### src/rtl/coeff_loader_if.sv
// coeff_loader_if: start, byte stream, memory write port and load status.
// COEFF_CHECKSUM_EN adds the exp_sum / sum_err checksum pair.
interface coeff_loader_if #(
  parameter int DATA_W = 8,
  parameter int ADDR_W = 4
);
  logic              start;
  logic              s_valid;
  logic [DATA_W-1:0] s_data;
  logic              s_ready;
  logic              we;
  logic [ADDR_W-1:0] waddr;
  logic [DATA_W-1:0] wdata;
  logic              busy;
  logic              done;
  logic [ADDR_W:0]   count;
`ifdef COEFF_CHECKSUM_EN
  logic [DATA_W+ADDR_W-1:0] exp_sum;
  logic                     sum_err;

  modport master (
    output start, s_valid, s_data, exp_sum,
    input  s_ready, we, waddr, wdata,
    input  busy, done, count, sum_err
  );

  modport slave (
    input  start, s_valid, s_data, exp_sum,
    output s_ready, we, waddr, wdata,
    output busy, done, count, sum_err
  );
`else
  modport master (
    output start, s_valid, s_data,
    input  s_ready, we, waddr, wdata,
    input  busy, done, count
  );

  modport slave (
    input  start, s_valid, s_data,
    output s_ready, we, waddr, wdata,
    output busy, done, count
  );
`endif
endinterface

### src/rtl/coeff_loader.sv
// coeff_loader: writes NUM_TAPS streamed bytes to coefficient memory 0..N-1.
// COEFF_CHECKSUM_EN adds a modulo accumulator checked against exp_sum.
module coeff_loader #(
  parameter int NUM_TAPS = 16,
  parameter int DATA_W   = 8,
  parameter int ADDR_W   = 4
) (
  input logic           clk,
  input logic           rst,
  coeff_loader_if.slave bus
);

  typedef enum logic [1:0] {
    IDLE = 2'd0,
    LOAD = 2'd1,
    DONE = 2'd2
  } state_t;

  localparam logic [ADDR_W-1:0] LAST =
    ADDR_W'(NUM_TAPS - 1);
  localparam logic [ADDR_W:0] FULL =
    (ADDR_W + 1)'(NUM_TAPS);

  state_t            state;
  logic [ADDR_W-1:0] idx;
  logic [ADDR_W:0]   count_q;
  logic              we_q;
  logic [ADDR_W-1:0] waddr_q;
  logic [DATA_W-1:0] wdata_q;
  logic              done_q;
  logic              in_load;
  logic              beat;
  logic              last;

  assign in_load = (state == LOAD);
  assign beat    = in_load && bus.s_valid;
  assign last    = beat && (idx == LAST);

  assign bus.s_ready = in_load;
  assign bus.busy    = in_load;
  assign bus.we      = we_q;
  assign bus.waddr   = waddr_q;
  assign bus.wdata   = wdata_q;
  assign bus.done    = done_q;
  assign bus.count   = count_q;

  // load sequencer with one-cycle registered memory write
  always_ff @(posedge clk or posedge rst) begin
    if (rst) begin
      state   <= IDLE;
      idx     <= '0;
      count_q <= '0;
      we_q    <= 1'b0;
      waddr_q <= '0;
      wdata_q <= '0;
      done_q  <= 1'b0;
    end else begin
      we_q <= 1'b0;
      unique case (state)
        IDLE, DONE: begin
          if (bus.start) begin
            state   <= LOAD;
            idx     <= '0;
            count_q <= '0;
            done_q  <= 1'b0;
          end
        end
        LOAD: begin
          if (beat) begin
            we_q    <= 1'b1;
            waddr_q <= idx;
            wdata_q <= bus.s_data;
            if (count_q != FULL)
              count_q <= count_q + 1'b1;
            if (last) begin
              state  <= DONE;
              done_q <= 1'b1;
            end else begin
              idx <= idx + 1'b1;
            end
          end
        end
        default: state <= IDLE;
      endcase
    end
  end

`ifdef COEFF_CHECKSUM_EN
  localparam int SUM_W = DATA_W + ADDR_W;

  logic [SUM_W-1:0] acc;
  logic [SUM_W-1:0] acc_nxt;
  logic             err_q;

  assign acc_nxt     = acc + SUM_W'(bus.s_data);
  assign bus.sum_err = err_q;

  // running byte sum, compared once as the table completes
  always_ff @(posedge clk or posedge rst) begin
    if (rst) begin
      acc   <= '0;
      err_q <= 1'b0;
    end else if (!in_load && bus.start) begin
      acc   <= '0;
      err_q <= 1'b0;
    end else if (beat) begin
      acc <= acc_nxt;
      if (last)
        err_q <= (acc_nxt != bus.exp_sum);
    end
  end
`else
`endif

endmodule

### src/flat_wrapper.sv
// flat-port wrapper written by rule: the top's interface ports become plain ports
module coeff_loader_flat 
#(
  parameter int NUM_TAPS = 16,
  parameter int DATA_W   = 8,
  parameter int ADDR_W   = 4
)
  (clk, rst, bus_start, bus_s_valid, bus_s_data, bus_s_ready, bus_we, bus_waddr, bus_wdata, bus_busy, bus_done, bus_count);
  coeff_loader_if #(.DATA_W(DATA_W), .ADDR_W(ADDR_W)) bus_i ();
  input logic clk;
  input logic rst;
  input wire logic [$bits(bus_i.start)-1:0] bus_start;
  input wire logic [$bits(bus_i.s_valid)-1:0] bus_s_valid;
  input wire logic [$bits(bus_i.s_data)-1:0] bus_s_data;
  output wire logic [$bits(bus_i.s_ready)-1:0] bus_s_ready;
  output wire logic [$bits(bus_i.we)-1:0] bus_we;
  output wire logic [$bits(bus_i.waddr)-1:0] bus_waddr;
  output wire logic [$bits(bus_i.wdata)-1:0] bus_wdata;
  output wire logic [$bits(bus_i.busy)-1:0] bus_busy;
  output wire logic [$bits(bus_i.done)-1:0] bus_done;
  output wire logic [$bits(bus_i.count)-1:0] bus_count;
  assign bus_i.start = bus_start;
  assign bus_i.s_valid = bus_s_valid;
  assign bus_i.s_data = bus_s_data;
  assign bus_s_ready = bus_i.s_ready;
  assign bus_we = bus_i.we;
  assign bus_waddr = bus_i.waddr;
  assign bus_wdata = bus_i.wdata;
  assign bus_busy = bus_i.busy;
  assign bus_done = bus_i.done;
  assign bus_count = bus_i.count;
  coeff_loader #(.NUM_TAPS(NUM_TAPS), .DATA_W(DATA_W), .ADDR_W(ADDR_W)) u_core (.clk(clk), .rst(rst), .bus(bus_i));
endmodule
### config.mk
export PLATFORM = ihp-sg13g2
export DESIGN_NAME = coeff_loader_flat
export DESIGN_NICKNAME = d
export VERILOG_FILES = /design/src/rtl/coeff_loader_if.sv /design/src/rtl/coeff_loader.sv /design/src/flat_wrapper.sv
export SDC_FILE = /design/constraint.sdc
export NUM_CORES = 1
export LEC_CHECK = 0
export BUFFER_PORTS_ARGS = -buffer_cell sg13g2_buf_4
export CORE_MARGIN = 20
export CORE_UTILIZATION = 40
export DETAILED_ROUTE_END_ITERATION = 8
export PLACE_DENSITY = 0.67
export SETUP_SLACK_MARGIN = 0.02
export SLEW_MARGIN = 20
export SYNTH_ARGS = -nofsm -noshare
export SYNTH_HDL_FRONTEND = slang
export SYNTH_SLANG_ARGS = --single-unit
### constraint.sdc
create_clock -name clk -period 0.8 [get_ports clk]
set_input_delay 0.08 -clock clk [delete_from_list [all_inputs] [get_ports clk]]
set_output_delay 0.08 -clock clk [all_outputs]
set_load 0.01 [all_outputs]
==> results.ini, run 1 <==
[synthesis]
syn-num-nets=112
synth_area_um2=2050
netlist-cell-type-count=23
seq_area_frac_synth=0.596
synth_cells=100
ys_ff_latch=25
synth_warnings=1
avgSynthCellArea_um2=20.5

[power_and_ir_drop]
p_leak_nw=141
seq_power_share=0.520
pwr-share-clk=0.103
total_power_w=0.00502
vdd_drop_max_mv=20.0
pwr-share-comb=0.377
switching_power_w=0.00123
p_sw_frac=0.245
cell_internal_pwr_w=0.00379
power.density_nw_per_um2=1710

[placement]
globalplace.congestion=0.494
dpl.cell_count=146
io_buffers=32
dpl.hpwl_um=3090

[global_route]
grt_pass1_wl_um=6510
track_usage=0.0494
grt.overflow.total=0
antenna_found_initial=0
first_global_vias=1016
grt_max_degree=9

[timing]
period_share=1.07
rsz0062_at_grt=true
fin_worst_skew_ns=0.00537
drv_fanout=0
max_slew_margin=0.932
holdWs_ns=0.0728
finalWorstSetupSlack_ns=-0.0529
max_freq_mhz=1170
slew_viol_final=0
period_needed_ns=0.853
worst_pin_slew_ns=0.171
setup_violations=11
hold_viol=0

[die]
ios=33
die-area_um2=12500
coreArea_um2=4830
initial_utilization=0.425
die_y_um=112
tapcell.inserted=0
chipWidth_um=112
rows=18

[routing]
drtIter0Drc=66
wl_per_cell_um=24.4
drtPass1Iterations=4
viasPerCell=5.55
vias=949
antenna_left=0
routed_wl_um=4180
route.detailed.drc=0

[critical_path]
critPathTopFamily=simple AND/OR/NAND/NOR gates
path_cells=buf_8 -> nor2b_2 -> buf_1 -> nand4_1 -> mux2_1
crit_path_start_kind=flip-flop
critical_path_class=reg -> reg
reg2reg_setup_slack_ns=-0.05
r2r-end=u_core.bus.count[2]
reg2reg_depth=5
path_max_fanout=4
arrival_ns=0.93
path_buf_inv=2
required_ns=0.88
cpPeakStageDelay_ns=0.20
reg2reg_from=u_core.state[1]
cpMaxStageDelayCell=dfrbpq_2
cp-end-kind=flip-flop

[final_layout]
regArea_um2=1230
layout.nets=182
n_antenna_cell=0
multiInputGateArea_um2=720
syn2layout_area_growth_pct=42.6
drive_gt1_frac=0.333
finalNonFillerCells=171
fillers=257

[cts]
cts_buffer_depth=2
cts_tree=done
cts.reportedPaths.clkPinSlew_ns=0.05
clkSinkCount=25
root_buffer=buf_4
cts_buffers=5
h-tree-depth=2
insertion_delay_ns=0.20

[worst_hold_path]
min_path_type=in -> reg
hold_end=u_core.bus.wdata[1]
holdCritStartpoint=bus_s_data[1]
whs_path_depth=2

[flow_run]
maxCapViolCount=0

[run_status]
outcome=finished, violations left
violations=negative setup slack

-- power groups by stage --
stage	Sequential [W]	Clock, W	Combinational [W]
after global placement	0.00262	0	0.00160
after detailed placement	0.00264	0	0.00162
final	0.00261	0.000516	0.00189
after CTS	0.00262	0.000527	0.00184
after floorplan	0.00268	0	0.000758
after global routing	0.00266	0.000591	0.00206
-- area by class of cell --
cell class                 count  area share
clock buffer                   5      0.0248
clock inverter                 3     0.00558
inverter                       9      0.0167
multi-input combinational     62       0.246
sequential                    25       0.420
timing repair buffer          67       0.287
-- cell usage in the layout, fill, tap and decap left out, types with 2 or more instances in the layout --
cell	synthesis	final
nand3_1	8	8
buf_2	0	8
inv_1	9	12
nor2_1	2	2
buf_8	1	7
and2_1	6	6
a21oi_1	2	2
dfrbpq_2	0	3
o21ai_1	9	9
nand4_1	4	4
nand2_1	5	5
mux2_1	12	12
dfrbpq_1	25	22
nor2b_1	2	2
nand3b_1	3	3
buf_4	2	36
buf_1	1	21
a21o_1	2	2
-- through the flow --
| step | setup slack (ns) | area, um^2 | TNS (ns) | utilization |
|---|---|---|---|---|
| after detailed placement | 0.0170 | 2620 | 0 | 0.542 |
| after floorplan | 0.00791 | 2060 | 0 | - |
| after CTS | -0.0321 | 2870 | -0.121 | 0.593 |
| after global routing | -0.0974 | 2930 | -1.29 | 0.606 |
| final | -0.0529 | 2930 | -0.302 | 0.606 |
| after global placement | 0.0266 | 2620 | 0 | 0.542 |
-- worst max-delay path by stage --
stage	from	endpoint	slack, ns	cells past startpoint
2_1_floorplan	u_core.state[0]	u_core.bus.count[2]	0.008	3
3_3_place_gp	u_core.state[0]	u_core.bus.count[4]	0.03	4
3_5_place_dp	u_core.state[0]	u_core.bus.count[4]	0.02	4
4_1_cts	u_core.state[1]	u_core.idx[1]	-0.03	5
5_1_grt	u_core.state[1]	u_core.idx[1]	-0.1	5
6_report	u_core.state[1]	u_core.bus.count[2]	-0.05	5
-- metal layers --
metal,global-route usage,vias up,wire length [um]
Metal1,-,508,-
Metal2,0.137,419,2510
Metal3,0.0698,22,1630
Metal4,0,0,49
Metal5,0,-,0
-- Yosys cell counts, drive strengths merged --
cell type	n	area (um^2)
dfrbpq	25	1220
inv	9	49.0
a21o	2	25.4
or3	1	12.7
nor2b	3	30.8
mux2	13	238
nand3	8	72.6
nand4	4	43.5
a21oi	2	18.1
buf	4	59.9
o21ai	9	81.6
or4	1	14.5
nand2b	1	14.5
and2	6	54.4
nand3b	3	38.1
nand2	5	36.3
a22oi	1	10.8
nor2	2	14.5
xnor2	1	14.5
-- cell families after synthesis --
logic type	count (synthesis)	synth area share
muxes	13	0.116
AOI/OAI and AO/OA	14	0.0662
buffers and inverters	13	0.0530
xor gates and xnor gates	1	0.00707
and+or+nand+nor	34	0.162
DFF	25	0.596
-- registers in the layout, summed over array words and instances (netlist names) --
signal	cells
u_core.bus.wdata	8
u_core.bus.count	5
u_core.bus.waddr	4
u_core.idx	4
u_core.state	2
u_core.bus.done	1
u_core.bus.we	1
-- timing repair --
| action | 4_1_cts | 5_1_grt |
|---|---|---|
| gates cloned | 0 | 0 |
| hold buffers | 0 | 0 |
| endpoints found under the setup margin | 17 | 26 |
| setup buffers | 13 | 4 |
| resized for setup | 12 | 3 |
| pin swaps | 6 | 2 |
No activity file was read; power rests on OpenSTA's default activity.
==> inputs of run 2 (changes only) <==
--- a/config.mk
+++ b/config.mk
@@ -7,9 +7,9 @@
 export LEC_CHECK = 0
 export BUFFER_PORTS_ARGS = -buffer_cell sg13g2_buf_4
 export CORE_MARGIN = 20
-export CORE_UTILIZATION = 40
+export CORE_UTILIZATION = 47
 export DETAILED_ROUTE_END_ITERATION = 8
-export PLACE_DENSITY = 0.67
+export PLACE_DENSITY = 0.77
 export SETUP_SLACK_MARGIN = 0.02
 export SLEW_MARGIN = 20
 export SYNTH_ARGS = -nofsm -noshare
==> results.ini, run 2 (synthesis results as in run 1) <==
[timing]
period_share=1.10  ; +0.0378
worst_pin_slew_ns=0.189  ; +0.0180 ns
setup_violations=26  ; +15
finalWorstSetupSlack_ns=-0.0832  ; -0.0302 ns
max_freq_mhz=1130  ; -3.4%
fin_worst_skew_ns=0.00878  ; +0.00340 ns
hold_viol=0  ; unchanged
holdWs_ns=0.0574  ; -0.0154 ns
drv_fanout=0  ; unchanged
slew_viol_final=0  ; unchanged
max_slew_margin=0.925  ; -0.00716
rsz0062_at_grt=true
period_needed_ns=0.883  ; +0.0302 ns

[global_route]
grt.overflow.total=0  ; unchanged
antenna_found_initial=0  ; unchanged
grt_max_degree=9  ; unchanged
first_global_vias=994  ; -2.2%
track_usage=0.0544  ; +0.00497
grt_pass1_wl_um=6470  ; -0.66%

[cts]
clkSinkCount=25  ; unchanged
cts.reportedPaths.clkPinSlew_ns=0.08  ; +0.03 ns
ctsHoldBuffers=0  ; unchanged
cts_buffers=5  ; unchanged
root_buffer=buf_2
h-tree-depth=2  ; unchanged
cts_buffer_depth=2  ; unchanged
insertion_delay_ns=0.21  ; about the same
cts_tree=done

[final_layout]
final_cell_mix=30 x buf_4, 24 x dfrbpq_1, 19 x buf_2
syn2layout_area_growth_pct=37.2
n_antenna_cell=0  ; unchanged
drive_gt1_frac=0.349  ; +0.0161
largest_reg_flops=8  ; unchanged
mostFrequentLayoutCell=buf_4
layout.nets=177  ; -2.7%
fillers=175  ; -32%

[power_and_ir_drop]
total_power_w=0.00482  ; -4.0%
pwr-share-clk=0.082  ; -0.021
seq_power_share=0.539  ; +0.019
cell_internal_pwr_w=0.00360  ; -5.1%
switching_power_w=0.00122  ; -0.57%
power.density_nw_per_um2=1710  ; -0.20%
vdd_drop_max_mv=13.3  ; -34%
p_sw_frac=0.254  ; +0.00870
pwr-share-comb=0.379  ; +0.002
p_leak_nw=96.6  ; -32%

[critical_path]
path_max_fanout=4  ; unchanged
path_buf_inv=2  ; unchanged
critPathTopFamily=simple AND/OR/NAND/NOR gates
reg2reg_setup_slack_ns=-0.08  ; -0.03 ns
reg2reg_depth=5  ; unchanged
cp-end-kind=flip-flop
cpMaxStageDelayCell=dfrbpq_1
endpoint=u_core.idx[2]
required_ns=0.88  ; about the same
worst-path-stages=5  ; unchanged
cpPeakStageDelay_ns=0.20  ; about the same
critical_path_class=reg -> reg
startpoint=u_core.state[1]
path_cells=nand3b_1 -> buf_2 -> buf_2 -> nand3_1 -> nand3_1
reg2reg_from=u_core.state[1]
arrival_ns=0.97  ; +0.04 ns
crit_path_start_kind=flip-flop
r2r-end=u_core.idx[2]

[routing]
antenna_left=0  ; unchanged
drtIter0Drc=57  ; -14%
viasPerCell=5.75  ; +3.7%
vias=955  ; +0.63%
routed_wl_um=4100  ; -2.0%
wl_per_cell_um=24.7  ; +0.94%
route.detailed.drc=0  ; unchanged
drtPass1Iterations=4  ; unchanged

[run_status]
violations=negative setup slack
outcome=finished, violations left

[die]
die-area_um2=11300  ; -9.7%
rows=16  ; -2
coreArea_um2=3980  ; -18%
ios=33  ; unchanged
initial_utilization=0.516  ; +0.0915
tapcell.inserted=0  ; unchanged
chipWidth_um=106  ; -5.0%
die_y_um=106  ; -5.0%

[flow_run]
maxCapViolCount=0  ; unchanged

[worst_hold_path]
min_path_type=in -> reg

[placement]
dpl.hpwl_um=3140  ; +1.6%
dp_slack_ns=-0.0537  ; -0.0707 ns
io_buffers=32  ; unchanged
globalplace.congestion=0.479  ; -3.0%

run 2: cell type report:
cell class	count	area, um^2	share of cell area
repair buffers	62	758	0.269
clock buffers	5	45.4	0.0161
flip-flops and latches	25	1230	0.435
inverters	9	49.0	0.0174
clock inverters	3	16.3	0.00580
multi-input cells	62	722	0.256
run 2: routing by layer:
layer   routed length (um)  global-route usage  share of wire  vias up
Metal2                2120               0.140           0.52      433
Metal4                 128             0.00177          0.031        0
Metal5                   0                   0              0        -
Metal3                1850              0.0833           0.45       28
Metal1                   -                   -              -      494
run 2: how the worst min path moves through the flow:
stage / slack [ns] / startpoint / end / cells past startpoint
2_1_floorplan: 0.20 / bus_s_valid / u_core.bus.waddr[0] / 2
3_3_place_gp: 0.28 / bus_s_data[3] / u_core.bus.wdata[3] / 2
3_5_place_dp: 0.28 / bus_s_data[4] / u_core.bus.wdata[4] / 2
4_1_cts: 0.05 / bus_s_data[7] / u_core.bus.wdata[7] / 2
5_1_grt: 0.02 / bus_s_data[7] / u_core.bus.wdata[7] / 2
6_report: 0.06 / bus_s_data[4] / u_core.bus.wdata[4] / 2
run 2: through the flow:
stage,instance area (um^2),cells,util,TNS (ns)
6_report,2820,166,0.708,-1.01
5_1_grt,2820,166,0.708,-2.31
4_1_cts,2780,165,0.699,-0.349
3_5_place_dp,2610,148,0.657,-0.193
3_3_place_gp,2610,148,0.657,0
2_1_floorplan,2060,100,-,0
run 2: power by group through the flow:
stage,Combinational (W),Clock (W),Sequential (W)
3_5_place_dp,0.00162,0,0.00263
6_report,0.00183,0.000397,0.00260
5_1_grt,0.00198,0.000457,0.00264
3_3_place_gp,0.00157,0,0.00261
2_1_floorplan,0.000758,0,0.00268
4_1_cts,0.00176,0.000411,0.00260
run 2: what timing repair did:
item	CTS	global route
setup buffers	9	1
resized for setup	11	6
pin swaps	9	1
setup endpoints to repair	23	28
==> inputs of run 3 (changes only) <==
--- a/config.mk
+++ b/config.mk
@@ -7,11 +7,10 @@
 export LEC_CHECK = 0
 export BUFFER_PORTS_ARGS = -buffer_cell sg13g2_buf_4
 export CORE_MARGIN = 20
-export CORE_UTILIZATION = 47
+export CORE_UTILIZATION = 52
 export DETAILED_ROUTE_END_ITERATION = 8
-export PLACE_DENSITY = 0.77
+export PLACE_DENSITY = 0.8
 export SETUP_SLACK_MARGIN = 0.02
-export SLEW_MARGIN = 20
 export SYNTH_ARGS = -nofsm -noshare
 export SYNTH_HDL_FRONTEND = slang
 export SYNTH_SLANG_ARGS = --single-unit
==> constraint.sdc (replaced) <==
create_clock -name clk -period 1 [get_ports clk]
set_input_delay 0.1 -clock clk [delete_from_list [all_inputs] [get_ports clk]]
set_output_delay 0.1 -clock clk [all_outputs]
set_load 0.01 [all_outputs]
==> results.ini, run 3 (synthesis results as in run 1) <==
[run_status]
outcome=finished clean

[placement]
dpl_cell_area_um2=2530  ; -3.1%
io_buffers=32  ; unchanged
globalplace.congestion=0.516  ; +7.7%
dpl.cell_count=137  ; -7.4%
dp_slack_ns=0.0775  ; +0.131 ns
dpl.hpwl_um=3200  ; +1.9%

[cts]
cts.reportedPaths.clkPinSlew_ns=0.08  ; about the same
cts_buffers=5  ; unchanged
clkSinkCount=25  ; unchanged
root_buffer=buf_2
h-tree-depth=2  ; unchanged
cts_tree=done
insertion_delay_ns=0.21  ; about the same
cts_buffer_depth=2  ; unchanged

[power_and_ir_drop]
p_leak_nw=77.6  ; -20%
total_power_w=0.00366  ; -24%
power.density_nw_per_um2=1400  ; -18%
vdd_drop_max_mv=8.23  ; -38%

[final_layout]
syn2layout_area_growth_pct=27.7
n_antenna_cell=0  ; unchanged
drive_gt1_frac=0.311  ; -0.0386
final_area_um2=2620  ; -6.9%
mostFrequentLayoutCell=buf_4
final_cell_mix=33 x buf_4, 24 x dfrbpq_1, 12 x inv_1, 12 x mux2_1
finalNonFillerCells=148  ; -11%
layout.nets=159  ; -10%
largest_reg_flops=8  ; unchanged

[timing]
max_freq_mhz=1130  ; -0.54%
worst_pin_slew_ns=0.237  ; +0.0475 ns
max_slew_margin=0.906  ; -0.0190
period_share=0.888  ; -0.216
setup_violations=0  ; -100%
hold_viol=0  ; unchanged
tns_ns=0  ; +1.01 ns
drv_fanout=0  ; unchanged
period_needed_ns=0.888  ; +0.00475 ns
rsz0062_at_grt=false
fin_worst_skew_ns=0.00959  ; +0.000809 ns
finalWorstSetupSlack_ns=0.112  ; +0.195 ns
slew_viol_final=0  ; unchanged

[routing]
drtPass1Iterations=4  ; unchanged
viasPerCell=5.86  ; +1.8%
antenna_left=0  ; unchanged
vias=867  ; -9.2%
wl_per_cell_um=26.4  ; +6.9%
routed_wl_um=3900  ; -4.7%
route.detailed.drc=0  ; unchanged
drtIter0Drc=39  ; -32%

[critical_path]
critical_path_class=reg -> reg
cp-end-kind=flip-flop
cpPeakStageDelay_ns=0.24  ; +0.04 ns
path_buf_inv=2  ; unchanged
required_ns=1.09  ; +0.21 ns
crit_path_start_kind=flip-flop
cpMaxStageDelayCell=dfrbpq_1
critPathTopFamily=buffers and inverters
path_cells=nand3b_1 -> buf_2 -> buf_4 -> mux2_1
reg2reg_from=u_core.state[1]
arrival_ns=0.98  ; about the same
path_max_fanout=8  ; +4
startpoint=u_core.state[1]

[die]
die_y_um=103  ; -3.1%
rows=15  ; -1
tapcell.inserted=0  ; unchanged
coreArea_um2=3540  ; -11%
initial_utilization=0.581  ; +0.0641
die-area_um2=10600  ; -6.1%
chipWidth_um=103  ; -3.1%
ios=33  ; unchanged

[global_route]
track_usage=0.0541  ; -0.000228
first_global_vias=894  ; -10%
grt_max_degree=9  ; unchanged
grt.overflow.total=0  ; unchanged
grt_pass1_wl_um=6170  ; -4.6%
antenna_found_initial=0  ; unchanged

[worst_hold_path]
min_path_type=in -> reg
holdCritStartpoint=bus_s_data[5]

[flow_run]
maxCapViolCount=0  ; unchanged

## run 3: path summary, 6_finish.rpt
check,to,slack [ns],cells past startpoint
setup / recovery,u_core.bus.wdata[3],0.11,4
hold / removal,u_core.bus.wdata[5],0.08,2
setup reg to reg,u_core.bus.wdata[3],0.11,4
hold reg to reg,u_core.bus.waddr[2],0.32,2
max in group asynchronous,u_core.bus.done,0.57,3
min in group asynchronous,u_core.bus.wdata[5],0.13,2
## run 3: area by class of cell
type | instances | area (um^2)
sequential | 25 | 1230
fill | 151 | 914
multi-input combinational | 62 | 720
timing repair buffer | 44 | 566
inverter | 9 | 49.0
clock buffer | 5 | 45.4
clock inverter | 3 | 16.3
## run 3: per-stage QoR
stage / hold WS (ns) / util
2_1_floorplan: 0.222 / -
3_3_place_gp: 0.283 / 0.716
3_5_place_dp: 0.297 / 0.716
4_1_cts: 0.0695 / 0.740
5_1_grt: 0.0588 / 0.742
6_report: 0.0791 / 0.742
## run 3: metal layers
metal | vias to the layer above | routed length [um] | GRT usage
Metal3 | 8 | 1680 | 0.0831
Metal2 | 401 | 2190 | 0.140
Metal1 | 458 | - | -
Metal4 | 0 | 34 | 0.000909
Metal5 | - | 0 | 0
## run 3: report_power, final
group / switching [W] / internal, W
combinational: 0.000487 / 0.000733
clock: 0.000212 / 0.000110
sequential: 0.000234 / 0.00189
## run 3: what timing repair did
item / 4_1_cts / 5_1_grt
gates cloned: 0 / 0
endpoints found under the setup margin: 1 / 16
setup buffers: 3 / 0
hold endpoints to repair: 0 / 0
gates resized for setup: 0 / 3
hold buffers: 0 / 0
